==> config.mk <==
export PLATFORM = ihp-sg13g2
export DESIGN_NAME = serial_twos_decoder
export DESIGN_NICKNAME = d
export VERILOG_FILES = /design/src/rtl/serial_twos_decoder.sv
export SDC_FILE = /design/constraint.sdc
export NUM_CORES = 1
export LEC_CHECK = 0
export ABC_AREA = 1
export BUFFER_PORTS_ARGS = -buffer_cell sg13g2_buf_1
export CAP_MARGIN = 40
export CORE_ASPECT_RATIO = 0.6
export CORE_MARGIN = 20
export CORE_UTILIZATION = 51
export DETAILED_ROUTE_END_ITERATION = 8
export GPL_TIMING_DRIVEN = 0
export PLACE_DENSITY_LB_ADDON = 0.3
export SYNTH_ARGS = -nofsm -noshare
export SYNTH_HDL_FRONTEND = slang
export SYNTH_SLANG_ARGS = --single-unit
==> constraint.sdc <==
create_clock -name clk -period 0.8 [get_ports clk]
set_input_delay 0.16 -clock clk [delete_from_list [all_inputs] [get_ports clk]]
set_output_delay 0.16 -clock clk [all_outputs]
set_load 0.02 [all_outputs]
==> src/rtl/serial_twos_decoder.sv <==
// serial_twos_decoder: LSB-first serial two's-complement word to parallel sign/magnitude
module serial_twos_decoder #(
   parameter int WIDTH = 8
) (
   input  logic             clk,
   input  logic             reset,
   input  logic             bit_valid,
   input  logic             bit_in,
   input  logic             frame_start,
   output logic             busy,
   output logic             out_valid,
   output logic [WIDTH-1:0] out_raw,
   output logic [WIDTH-1:0] out_mag,
   output logic             out_sign,
   output logic             out_minneg,
   output logic             drop_err
);
   localparam int CW = $clog2(WIDTH);
   localparam logic [CW-1:0] LAST = CW'(WIDTH - 1);
   localparam logic [WIDTH-1:0] MIN_NEG = {1'b1, {(WIDTH-1){1'b0}}};
   typedef enum logic {IDLE, RECV} state_t;
   state_t state, state_n;
   logic [CW-1:0] cnt, cnt_n;
   logic [WIDTH-1:0] raw, raw_n, neg, neg_n;
   logic seen, seen_n, done, done_n, drop_n;
   assign busy = state == RECV;
   // neg keeps bits until the first 1 has passed, then inverts: the serial negation
   always_comb begin
      state_n = state;
      cnt_n = cnt;
      raw_n = raw;
      neg_n = neg;
      seen_n = seen;
      done_n = 1'b0;
      drop_n = bit_valid && !frame_start && state == IDLE;
      if (bit_valid && frame_start) begin
         state_n = RECV;
         cnt_n = CW'(1);
         seen_n = bit_in;
         raw_n[0] = bit_in;
         neg_n[0] = bit_in;
      end else if (bit_valid && state == RECV) begin
         raw_n[cnt] = bit_in;
         neg_n[cnt] = seen ^ bit_in;
         seen_n = seen | bit_in;
         cnt_n = (cnt == LAST) ? '0 : cnt + 1'b1;
         state_n = (cnt == LAST) ? IDLE : RECV;
         done_n = cnt == LAST;
      end
   end
   always_ff @(posedge clk) begin
      if (reset) begin
         state <= IDLE;
         cnt <= '0;
         raw <= '0;
         neg <= '0;
         seen <= 1'b0;
         done <= 1'b0;
         drop_err <= 1'b0;
         out_valid <= 1'b0;
         out_raw <= '0;
         out_mag <= '0;
         out_sign <= 1'b0;
         out_minneg <= 1'b0;
      end else begin
         state <= state_n;
         cnt <= cnt_n;
         raw <= raw_n;
         neg <= neg_n;
         seen <= seen_n;
         done <= done_n;
         drop_err <= drop_n;
         out_valid <= done;
         if (done) begin
            out_raw <= raw;
            out_sign <= raw[WIDTH-1];
            out_mag <= raw[WIDTH-1] ? neg : raw;
            out_minneg <= raw == MIN_NEG;
         end
      end
   end
endmodule

==> impl_metrics.toml, run 1 <==
[run_status]
status = "finished, violations left"
failed_checks = "setup timing"

[pwr]
power_density_nw_per_um2 = 849
power_frac_comb_pct = 4.4
total_leakage_power_nw = 136
p_int_mw = 3.29
switching_share_pct = 15.4
p_switching_uw = 598
seqPwrFrac_pct = 72.2
p_clk_share_pct = 23.5
peakVddDrop_v = 0.00656

[global_routing]
grt_pass1_wl_microns = 10700
grt_start_max_net_pins = 9
track_usage_pct = 6.38
antenna_found_initial = 0
overflow = 0
grt_pass1_vias = 1760

[worst_setup_path]
cp.buffers_inverters = 1
start_kind = "register"
critPathMaxFanout = 8
cp_data_arrival_time_ns = 0.94
regToRegSetupSlack_ns = -0.03
cp.required_ns = 0.91
crit_path_end_kind = "register"
crit_path_top_delay_cell = "dfrbpq_2"
critical_path.top_delay_family = "simple AND/OR/NAND/NOR gates"
crit_type = "register to register"
critPathMaxStageDelay_ns = 0.21
path_cells = "nand3_1, nor2_2, buf_8, nand2_2, nand2_1, a21oi_1"

[cells_and_area]
num_antenna_cells = 0
ff_latch_area_sq_um = 2020
instances_no_fill = 331
nets = 331
multiInputGateArea_sq_um = 1390
utilization_pct = 71.4
synthToLayoutAreaGrowth_pct = 32.4
num-fill-cells = 312
drive_above_1_share_pct = 18.4

[cts]
cts.sinks = 41
numCtsBuffers = 9
clockBufferDepth = 2
clk_latency_ns = 0.23
cts-root-buf = "buf_4"
htreeDepth = 3
cts_tree = "built"
cts.reportedPaths.clkPinSlew_ns = 0.05

[timing]
rsz0062_at_grt = "yes"
skew_ns = 0.00478
finalHoldViolCount = 0
drv_fanout = 0
setup_viol = 15
fin_ws_ns = -0.0332
fin_crit_ns = 0.833
fmax_mhz = 1200
max_slew.worst_pin.slew_ns = 0.197
worst_hold_slack_ns = 0.112
finalSetupTns_ns = -0.235
period_share_pct = 104
maxSlewViolCount = 0
relSlewSlack_pct = 92.1

[logic_synthesis]
syn_area_sq_um = 3460
yosys.area.top_type_share_pct = 58.1
synth_top_area_cell = "dfrbpq_1"
ys_seq_area_share_pct = 58.1
ys_ff_latch = 41
syn_area_per_cell_sq_um = 15.8
synthCells = 219
netlist_top_cells_area = "dfrbpq_1, nand2_1, a21oi_1, nor2_1, o21ai_1"
yosys_warnings = 1
synth.distinct_cells = 23

[run]
cap_violations = 0

[die]
rows = 16
fp.dieArea_sq_um = 15200
die_h_microns = 104
boundaryPins = 26
die_x_microns = 146
initial_core_util_pct = 53.9
n_tap_cell = 0
core-area_sq_um = 6420

[drt]
vias = 1713
dr.pass1.iters = 4
viasPerCell = 5.18
wl_per_cell_microns = 20.4
drtIter0Drc = 112
drtAntennaViolNets = 0
drc = 0
wl_microns = 6770

[place]
place_congestion = 0.478
dp_hpwl_microns = 5040
dp_slack_ns = -0.319
dp.cells = 293
io_buffers = 24

[hold_path]
hold_class = "primary input to register"
-- through the flow --
stage          instance area, sq um  total power [mW]
2_1_floorplan                  3760              2.93
3_3_place_gp                   3930              2.96
3_5_place_dp                   4010              2.97
4_1_cts                        4380              3.90
5_1_grt                        4580              4.02
6_report                       4580              3.89
-- final cells by class --
cell class,instances,share of cell area (%)
plain buffers,9,1.86
clock buffers,9,2.85
clock inverters,7,0.832
inverters,15,2.06
multi-input cells,152,30.3
flip-flops and latches,41,44.1
tie cells,41,6.50
repair buffers,57,11.5
-- what timing repair did --
item,CTS,global route
setup buffers,12,12
resized for setup,30,25
pin swaps,8,9
hold buffers,0,0
endpoints found under the setup margin,32,33
-- worst reg2reg max path, stage by stage (launching register included) --
cell and delay, ns:
dfrbpq_2 0.21, nand3_1 0.12, nor2_2 0.11, buf_8 0.10
nand2_2 0.06, nand2_1 0.05, a21oi_1 0.06
-- sequential cells by signal, summed over array words and instances, names as in the netlist --
register and count:
neg 8, out_raw 8, done 1, cnt 3
seen 1, raw 8, out_valid 1, busy 1
out_mag 8, out_minneg 1, drop_err 1
-- cells in the final DEF (no fill, tap or decap), drive strengths merged --
| master | synthesis | routed |
|---|---|---|
| a21o | 1 | 1 |
| xnor2 | 1 | 1 |
| nand2b | 2 | 2 |
| nor2b | 4 | 4 |
| nand3 | 7 | 7 |
| a21oi | 36 | 36 |
| dfrbpq | 41 | 41 |
| nor2 | 29 | 29 |
| and2 | 1 | 1 |
| o21ai | 14 | 14 |
| a22oi | 1 | 1 |
| nand2 | 48 | 48 |
| xor2 | 1 | 1 |
| nor4 | 2 | 2 |
| tiehi | 1 | 41 |
| buf | 10 | 75 |
| nand4 | 1 | 1 |
| inv | 15 | 22 |
| nor3 | 4 | 4 |
-- per-layer routing --
metal / vias up / track usage [%] / wire, microns
Metal4: 4 / 0 / 279
Metal1: 926 / - / -
Metal2: 737 / 15.1 / 3180
Metal5: - / 0 / 60
Metal3: 46 / 10.9 / 3250
-- power groups by stage --
| stage | Combinational [mW] | Sequential, mW | Clock (mW) |
|---|---|---|---|
| 2_1_floorplan | 0.0920 | 2.84 | 0 |
| 3_3_place_gp | 0.126 | 2.84 | 0 |
| 3_5_place_dp | 0.135 | 2.84 | 0 |
| 4_1_cts | 0.153 | 2.80 | 0.947 |
| 5_1_grt | 0.193 | 2.80 | 1.03 |
| 6_report | 0.170 | 2.80 | 0.912 |
-- synth_stat cells --
cell type,count
a21oi_1,36
nand4_1,1
buf_2,1
dfrbpq_1,41
xor2_1,1
nand2_2,1
nand2b_1,2
xnor2_1,1
a21o_1,1
nor2_1,28
nor3_1,4
o21ai_1,14
nor2b_1,4
a22oi_1,1
nor2_2,1
nand3_1,7
and2_1,1
buf_8,1
nand2_1,47
tiehi,1
inv_1,15
nor4_1,2
buf_1,8
-- logic make-up after synthesis --
logic type,after synthesis,share of synthesized area [%]
buf+inv,25,4.99
xor+xnor,2,0.840
simple gates,98,22.0
other cells,1,0.210
compound gates,52,13.8
flops,41,58.1
-- final timing paths --
check | startpoint | endpoint | cells after the start
setup / recovery | cnt[0] | raw[1] | 6
hold / removal | bit_in | raw[6] | 3
setup reg to reg | cnt[0] | raw[1] | 6
hold reg to reg | out_raw[7] | out_raw[7] | 2
No activity file was read; power rests on OpenSTA's default activity.
==> run 2, diff against run 1 <==
--- a/config.mk
+++ b/config.mk
@@ -5,7 +5,7 @@
 export SDC_FILE = /design/constraint.sdc
 export NUM_CORES = 1
 export LEC_CHECK = 0
-export ABC_AREA = 1
+export ABC_CLOCK_PERIOD_IN_PS = 800
 export BUFFER_PORTS_ARGS = -buffer_cell sg13g2_buf_1
 export CAP_MARGIN = 40
 export CORE_ASPECT_RATIO = 0.6
@@ -14,6 +14,7 @@
 export DETAILED_ROUTE_END_ITERATION = 8
 export GPL_TIMING_DRIVEN = 0
 export PLACE_DENSITY_LB_ADDON = 0.3
+export SKIP_CTS_REPAIR_TIMING = 1
 export SYNTH_ARGS = -nofsm -noshare
 export SYNTH_HDL_FRONTEND = slang
 export SYNTH_SLANG_ARGS = --single-unit
==> run 2 against run 1 <==
  * The run still ends with setup timing unresolved
  * Count of clock-buffer cells in the layout did not move
  * Critical path depth up 3
  * Worst hold slack improved by 0.098 ns
  * Global-route usage down 0.19 points
  * Via count is 7.4% lower
  * Synthesized area rose by 3.4%
  * Sequential share of layout area down 0.41 points
  * Clock skew increased by 0.00077 ns
  * Sequential cell count is the same
  * Routed wire length rose by 5.7%
  * Die area grew 2.3%
  * Utilization decreased by 0.43 points
  * Critical path type unchanged
  * Largest power group unchanged
==> impl_metrics.toml, run 2 <==
[run_status]
status = "finished, violations left"
failed_checks = "setup timing"

[hold_path]
hold_class = "primary input to register"

[cts]
clockBufferDepth = 2
htreeDepth = 3
clk_latency_ns = 0.23
cts.sinks = 41
cts_tree = "built"
cts-root-buf = "buf_4"
cts.reportedPaths.clkPinSlew_ns = 0.04
numCtsBuffers = 9

[worst_setup_path]
critPathMaxFanout = 5
start_kind = "register"
cp_data_arrival_time_ns = 1.20
crit_path_end_kind = "register"
crit_type = "register to register"
cp.required_ns = 0.92

[die]
initial_core_util_pct = 55.0
n_tap_cell = 0
rows = 16
die_x_microns = 148
fp.dieArea_sq_um = 15500
core-area_sq_um = 6500
boundaryPins = 26
die_h_microns = 105

[timing]
fin_crit_ns = 1.09
skew_ns = 0.00556
relSlewSlack_pct = 85.1
finalSetupTns_ns = -3.29
maxSlewViolCount = 0
fin_ws_ns = -0.287
max_slew.worst_pin.slew_ns = 0.375
fmax_mhz = 920
drv_fanout = 0
setup_viol = 21
period_share_pct = 136
finalHoldViolCount = 0
rsz0062_at_grt = "yes"

[logic_synthesis]
syn_area_sq_um = 3570
synthCells = 194
ys_seq_area_share_pct = 56.2
ys.flop_type = "dfrbpq_1"
synth_top_cells_by_count = "dfrbpq_1, nor2b_1, a21oi_1"
syn_area_per_cell_sq_um = 18.4
synth.distinct_cells = 25
netlist_top_cells_area = "dfrbpq_1, mux2_1, nor2b_1, a21oi_1, mux2_2"
yosys_warnings = 1
ys_ff_latch = 41
yosys.area.top_type_share_pct = 56.2
synth_top_area_cell = "dfrbpq_1"
yosysMostFrequentCell = "dfrbpq_1"

[pwr]
seqPwrFrac_pct = 71.1
switching_share_pct = 15.8
total_leakage_power_nw = 147
p_clk_share_pct = 23.6
power_density_nw_per_um2 = 855
peakVddDrop_v = 0.00810
power_frac_comb_pct = 5.3
p_int_mw = 3.32
p_switching_uw = 625

[cells_and_area]
nets = 295
num-fill-cells = 293
drive_above_1_share_pct = 18.6
stdcell_area_sq_um = 4610
layout_common_cells = "tiehi, buf_1, dfrbpq_1, nor2b_1, a21oi_1"
synthToLayoutAreaGrowth_pct = 29.0
final_common_cell = "tiehi"
num_antenna_cells = 0

[run]
cap_violations = 0

[global_routing]
track_usage_pct = 6.19
grt_pass1_vias = 1616
grt_start_max_net_pins = 9
grtUsagemetal2_pct = 15.0
use_metal3_pct = 10.3
top_usage_layer = "Metal2"
overflow = 0
antenna_found_initial = 0
grt_pass1_wl_microns = 10600
grt_use_metal4_pct = 0

[drt]
vias = 1587
wl_per_cell_microns = 24.2
drtAntennaViolNets = 0
viasPerCell = 5.38
drtIter0Drc = 121
wl_microns = 7150
drc = 0
dr.pass1.iters = 4

[place]
place_congestion = 0.473
dpl_cell_area_sq_um = 4110
dp_slack_ns = -0.402
io_buffers = 24
dp_hpwl_microns = 5160
-- run 2: changes by cell type in the layout (fill, tap and decap cells not counted), moves of 10 or more --
cell	previous run	this run
o21ai_1	14	3
nand2_1	37	12
nand2_2	11	1
mux2_1	0	16
inv_1	21	11
a21oi_1	35	20
buf_1	50	40
nor2b_1	1	26
-- run 2: logic make-up (layout without fill, tap and decap cells) --
family | Yosys count | after routing | share of synthesized area (%)
flops | 41 | 41 | 56.2
buf+inv | 17 | 78 | 3.71
mux | 22 | 22 | 11.5
xor+xnor | 2 | 2 | 0.812
compound gates | 28 | 28 | 7.31
simple gates | 83 | 83 | 20.3
other cells | 1 | 41 | 0.203
-- run 2: worst max-delay path, cell delays in order (launching register included) --
cell and delay [ns]:
dfrbpq_2 0.20, buf_8 0.08, buf_16 0.07, buf_2 0.10
buf_16 0.08, buf_1 0.07, o21ai_1 0.12, inv_1 0.10
a22oi_1 0.10, nor2_1 0.06
-- run 2: stage by stage --
stage          utilization (%)  power [mW]  instances  hold slack [ns]
2_1_floorplan                -        2.93        234            0.220
3_3_place_gp              62.2        2.97        258            0.293
3_5_place_dp              63.2        2.98        267            0.296
4_1_cts                   65.8        3.89        283            0.165
5_1_grt                   70.9        4.06        295            0.196
6_report                  70.9        3.94        295            0.210
-- run 2: power groups by stage --
stage	clock, mW	combinational, mW	sequential (mW)
2_1_floorplan	0	0.0937	2.84
3_3_place_gp	0	0.129	2.84
3_5_place_dp	0	0.139	2.84
4_1_cts	0.952	0.140	2.80
5_1_grt	1.03	0.226	2.80
6_report	0.933	0.208	2.80
-- run 2: layout make-up --
type	instances	area (sq um)	area share (%)
tie	41	298	6.45
buffer	10	92.5	2.01
clock buffer	9	131	2.83
multi-input combinational	135	1510	32.7
sequential	41	2020	43.7
timing repair buffer	47	490	10.6
inverter	5	39.9	0.865
clock inverter	7	38.1	0.826
-- run 2: metal layers --
metal	part of all wire, %	wire length (microns)
Metal2	51	3630
Metal3	44	3170
Metal4	4.9	352
Metal5	0	0
-- run 2: worst paths after layout --
check | start | end | slack [ns] | cells after the start
worst max-delay path | busy | seen | -0.29 | 9
worst min-delay path | bit_in | seen | 0.21 | 3
worst max register to register | busy | seen | -0.29 | 9
worst min register to register | out_raw[6] | out_raw[6] | 0.30 | 2
==> run 3, diff against run 2 <==
--- a/config.mk
+++ b/config.mk
@@ -13,7 +13,7 @@
 export CORE_UTILIZATION = 51
 export DETAILED_ROUTE_END_ITERATION = 8
 export GPL_TIMING_DRIVEN = 0
-export PLACE_DENSITY_LB_ADDON = 0.3
+export PLACE_DENSITY = 0.87
 export SKIP_CTS_REPAIR_TIMING = 1
 export SYNTH_ARGS = -nofsm -noshare
 export SYNTH_HDL_FRONTEND = slang
==> run 3 against run 2 <==
  * Routed wire length shrank 5.4%
  * Critical path depth shrank 4
  * The flow still finishes with violations (setup timing)
  * Via count shrank 4.8%
  * Clock skew grew 0.0018 ns
  * Sequential share of layout area grew 1.2 points
  * Design area shrank 2.6%
  * Register-to-register slack gained 0.11 ns
  * Sequential power is essentially flat
  * Global-route usage is essentially flat
  * Worst hold slack lost 0.015 ns
  * Count of clock-buffer cells in the layout is the same
  * Worst setup slack gained 0.11 ns
==> impl_metrics.toml, run 3 (synthesized netlist as in run 2, its figures left out) <==
[run_status]
status = "finished, violations left"
failed_checks = "setup timing"

[worst_setup_path]
critPathCapture = "neg[1]"
r2r_start = "busy"
regToRegSetupSlack_ns = -0.18
cp_data_arrival_time_ns = 1.09
crit_start = "busy"
reg2reg_to = "neg[1]"
start_kind = "register"
critPathMaxFanout = 7
crit_type = "register to register"
r2r.worst_path.cells = 5
cp.required_ns = 0.91
crit_path_end_kind = "register"

[pwr]
total_leakage_power_nw = 147
peakVddDrop_v = 0.00629
power_density_nw_per_um2 = 869
power_mw = 3.90

[cts]
numCtsBuffers = 9
cts-root-buf = "buf_4"
cts.sinks = 41
clk_latency_ns = 0.23
cts.reportedPaths.clkPinSlew_ns = 0.05
htreeDepth = 3
cts_tree = "built"
clockBufferDepth = 2

[die]
initial_core_util_pct = 55.0
boundaryPins = 26
die_x_microns = 148
fp.dieArea_sq_um = 15500
core-area_sq_um = 6500
n_tap_cell = 0
rows = 16
die_h_microns = 105

[global_routing]
overflow = 0
track_usage_pct = 6.17
grt_pass1_wl_microns = 10400
grt_start_max_net_pins = 9
grt_pass1_vias = 1604
antenna_found_initial = 0

[cells_and_area]
layout_common_cells = "buf_1, tiehi, dfrbpq_1, nor2b_1, a21oi_1"
drive_above_1_share_pct = 17.9
nets = 291
synthToLayoutAreaGrowth_pct = 25.7
instances_no_fill = 291
num-fill-cells = 315
num_antenna_cells = 0

[hold_path]
hold_class = "primary input to register"

[timing]
fin_ws_ns = -0.175
fin_crit_ns = 0.975
drv_fanout = 0
rsz0062_at_grt = "yes"
setup_viol = 16
maxSlewViolCount = 0
skew_ns = 0.00732
finalHoldViolCount = 0
period_share_pct = 122
relSlewSlack_pct = 85.6
max_slew.worst_pin.slew_ns = 0.362
fmax_mhz = 1030

[drt]
vias = 1511
drc = 0
drtIter0Drc = 89
wl_microns = 6770
dr.pass1.iters = 4
drtAntennaViolNets = 0
viasPerCell = 5.19
wl_per_cell_microns = 23.3

[place]
io_buffers = 24
dp.cells = 267
place_congestion = 0.484
dp_hpwl_microns = 5090

[run]
cap_violations = 0
[run 3: changes by cell type in the layout (fill, tap and decap cells not counted), sizes merged]
| cell | delta |
|---|---|
| buf | -4 |
[run 3: power breakdown]
part           internal, mW  total [mW]  switching [mW]
Sequential             2.79        2.80          0.0135
Combinational        0.0582       0.164           0.105
Clock                 0.440       0.936           0.497
Total                  3.29        3.90           0.615
[run 3: worst min path at each step]
| stage | cells past startpoint | from | slack (ns) | to |
|---|---|---|---|---|
| 2_1_floorplan | 1 | frame_start | 0.22 | drop_err |
| 3_3_place_gp | 2 | out_mag[7] | 0.29 | out_mag[7] |
| 3_5_place_dp | 2 | out_raw[4] | 0.30 | out_raw[4] |
| 4_1_cts | 3 | bit_in | 0.17 | seen |
| 5_1_grt | 3 | bit_in | 0.18 | seen |
| 6_report | 3 | bit_in | 0.19 | seen |
[run 3: final cells by class]
type,instances,area [sq um],share of cell area [%]
flip-flops and latches,41,2020,44.9
multi-input cells,135,1500,33.5
repair buffers,44,386,8.60
tie cells,41,298,6.62
clock buffers,9,131,2.91
plain buffers,9,85.3,1.90
clock inverters,7,38.1,0.848
inverters,5,32.7,0.727
[run 3: layer usage]
| layer | share of wire (%) | routed length (microns) | up-vias | GRT usage (%) |
|---|---|---|---|---|
| Metal1 | - | - | 827 | - |
| Metal2 | 52 | 3510 | 653 | 14.7 |
| Metal3 | 45 | 3070 | 31 | 10.5 |
| Metal4 | 2.8 | 189 | 0 | 0 |
| Metal5 | 0 | 0 | - | 0 |
[run 3: critical path: stages, from the launching register on]
cell	delay (ns)
dfrbpq_2	0.21
buf_8	0.08
inv_4	0.02
nor4_2	0.19
and2_2	0.18
mux2_1	0.17
[run 3: through the flow]
step / hold WS, ns / area, sq um / TNS [ns] / setup WS [ns] / util (%)
global route: 0.180 / 4490 / -2.68 / -0.220 / 69.1
global placement: 0.292 / 4040 / -8.39 / -0.381 / 62.2
floorplan: 0.220 / 3870 / -0.974 / -0.0885 / -
finish: 0.195 / 4490 / -1.98 / -0.175 / 69.1
CTS: 0.172 / 4280 / -7.98 / -0.375 / 65.8
detailed placement: 0.298 / 4110 / -10.70 / -0.411 / 63.2
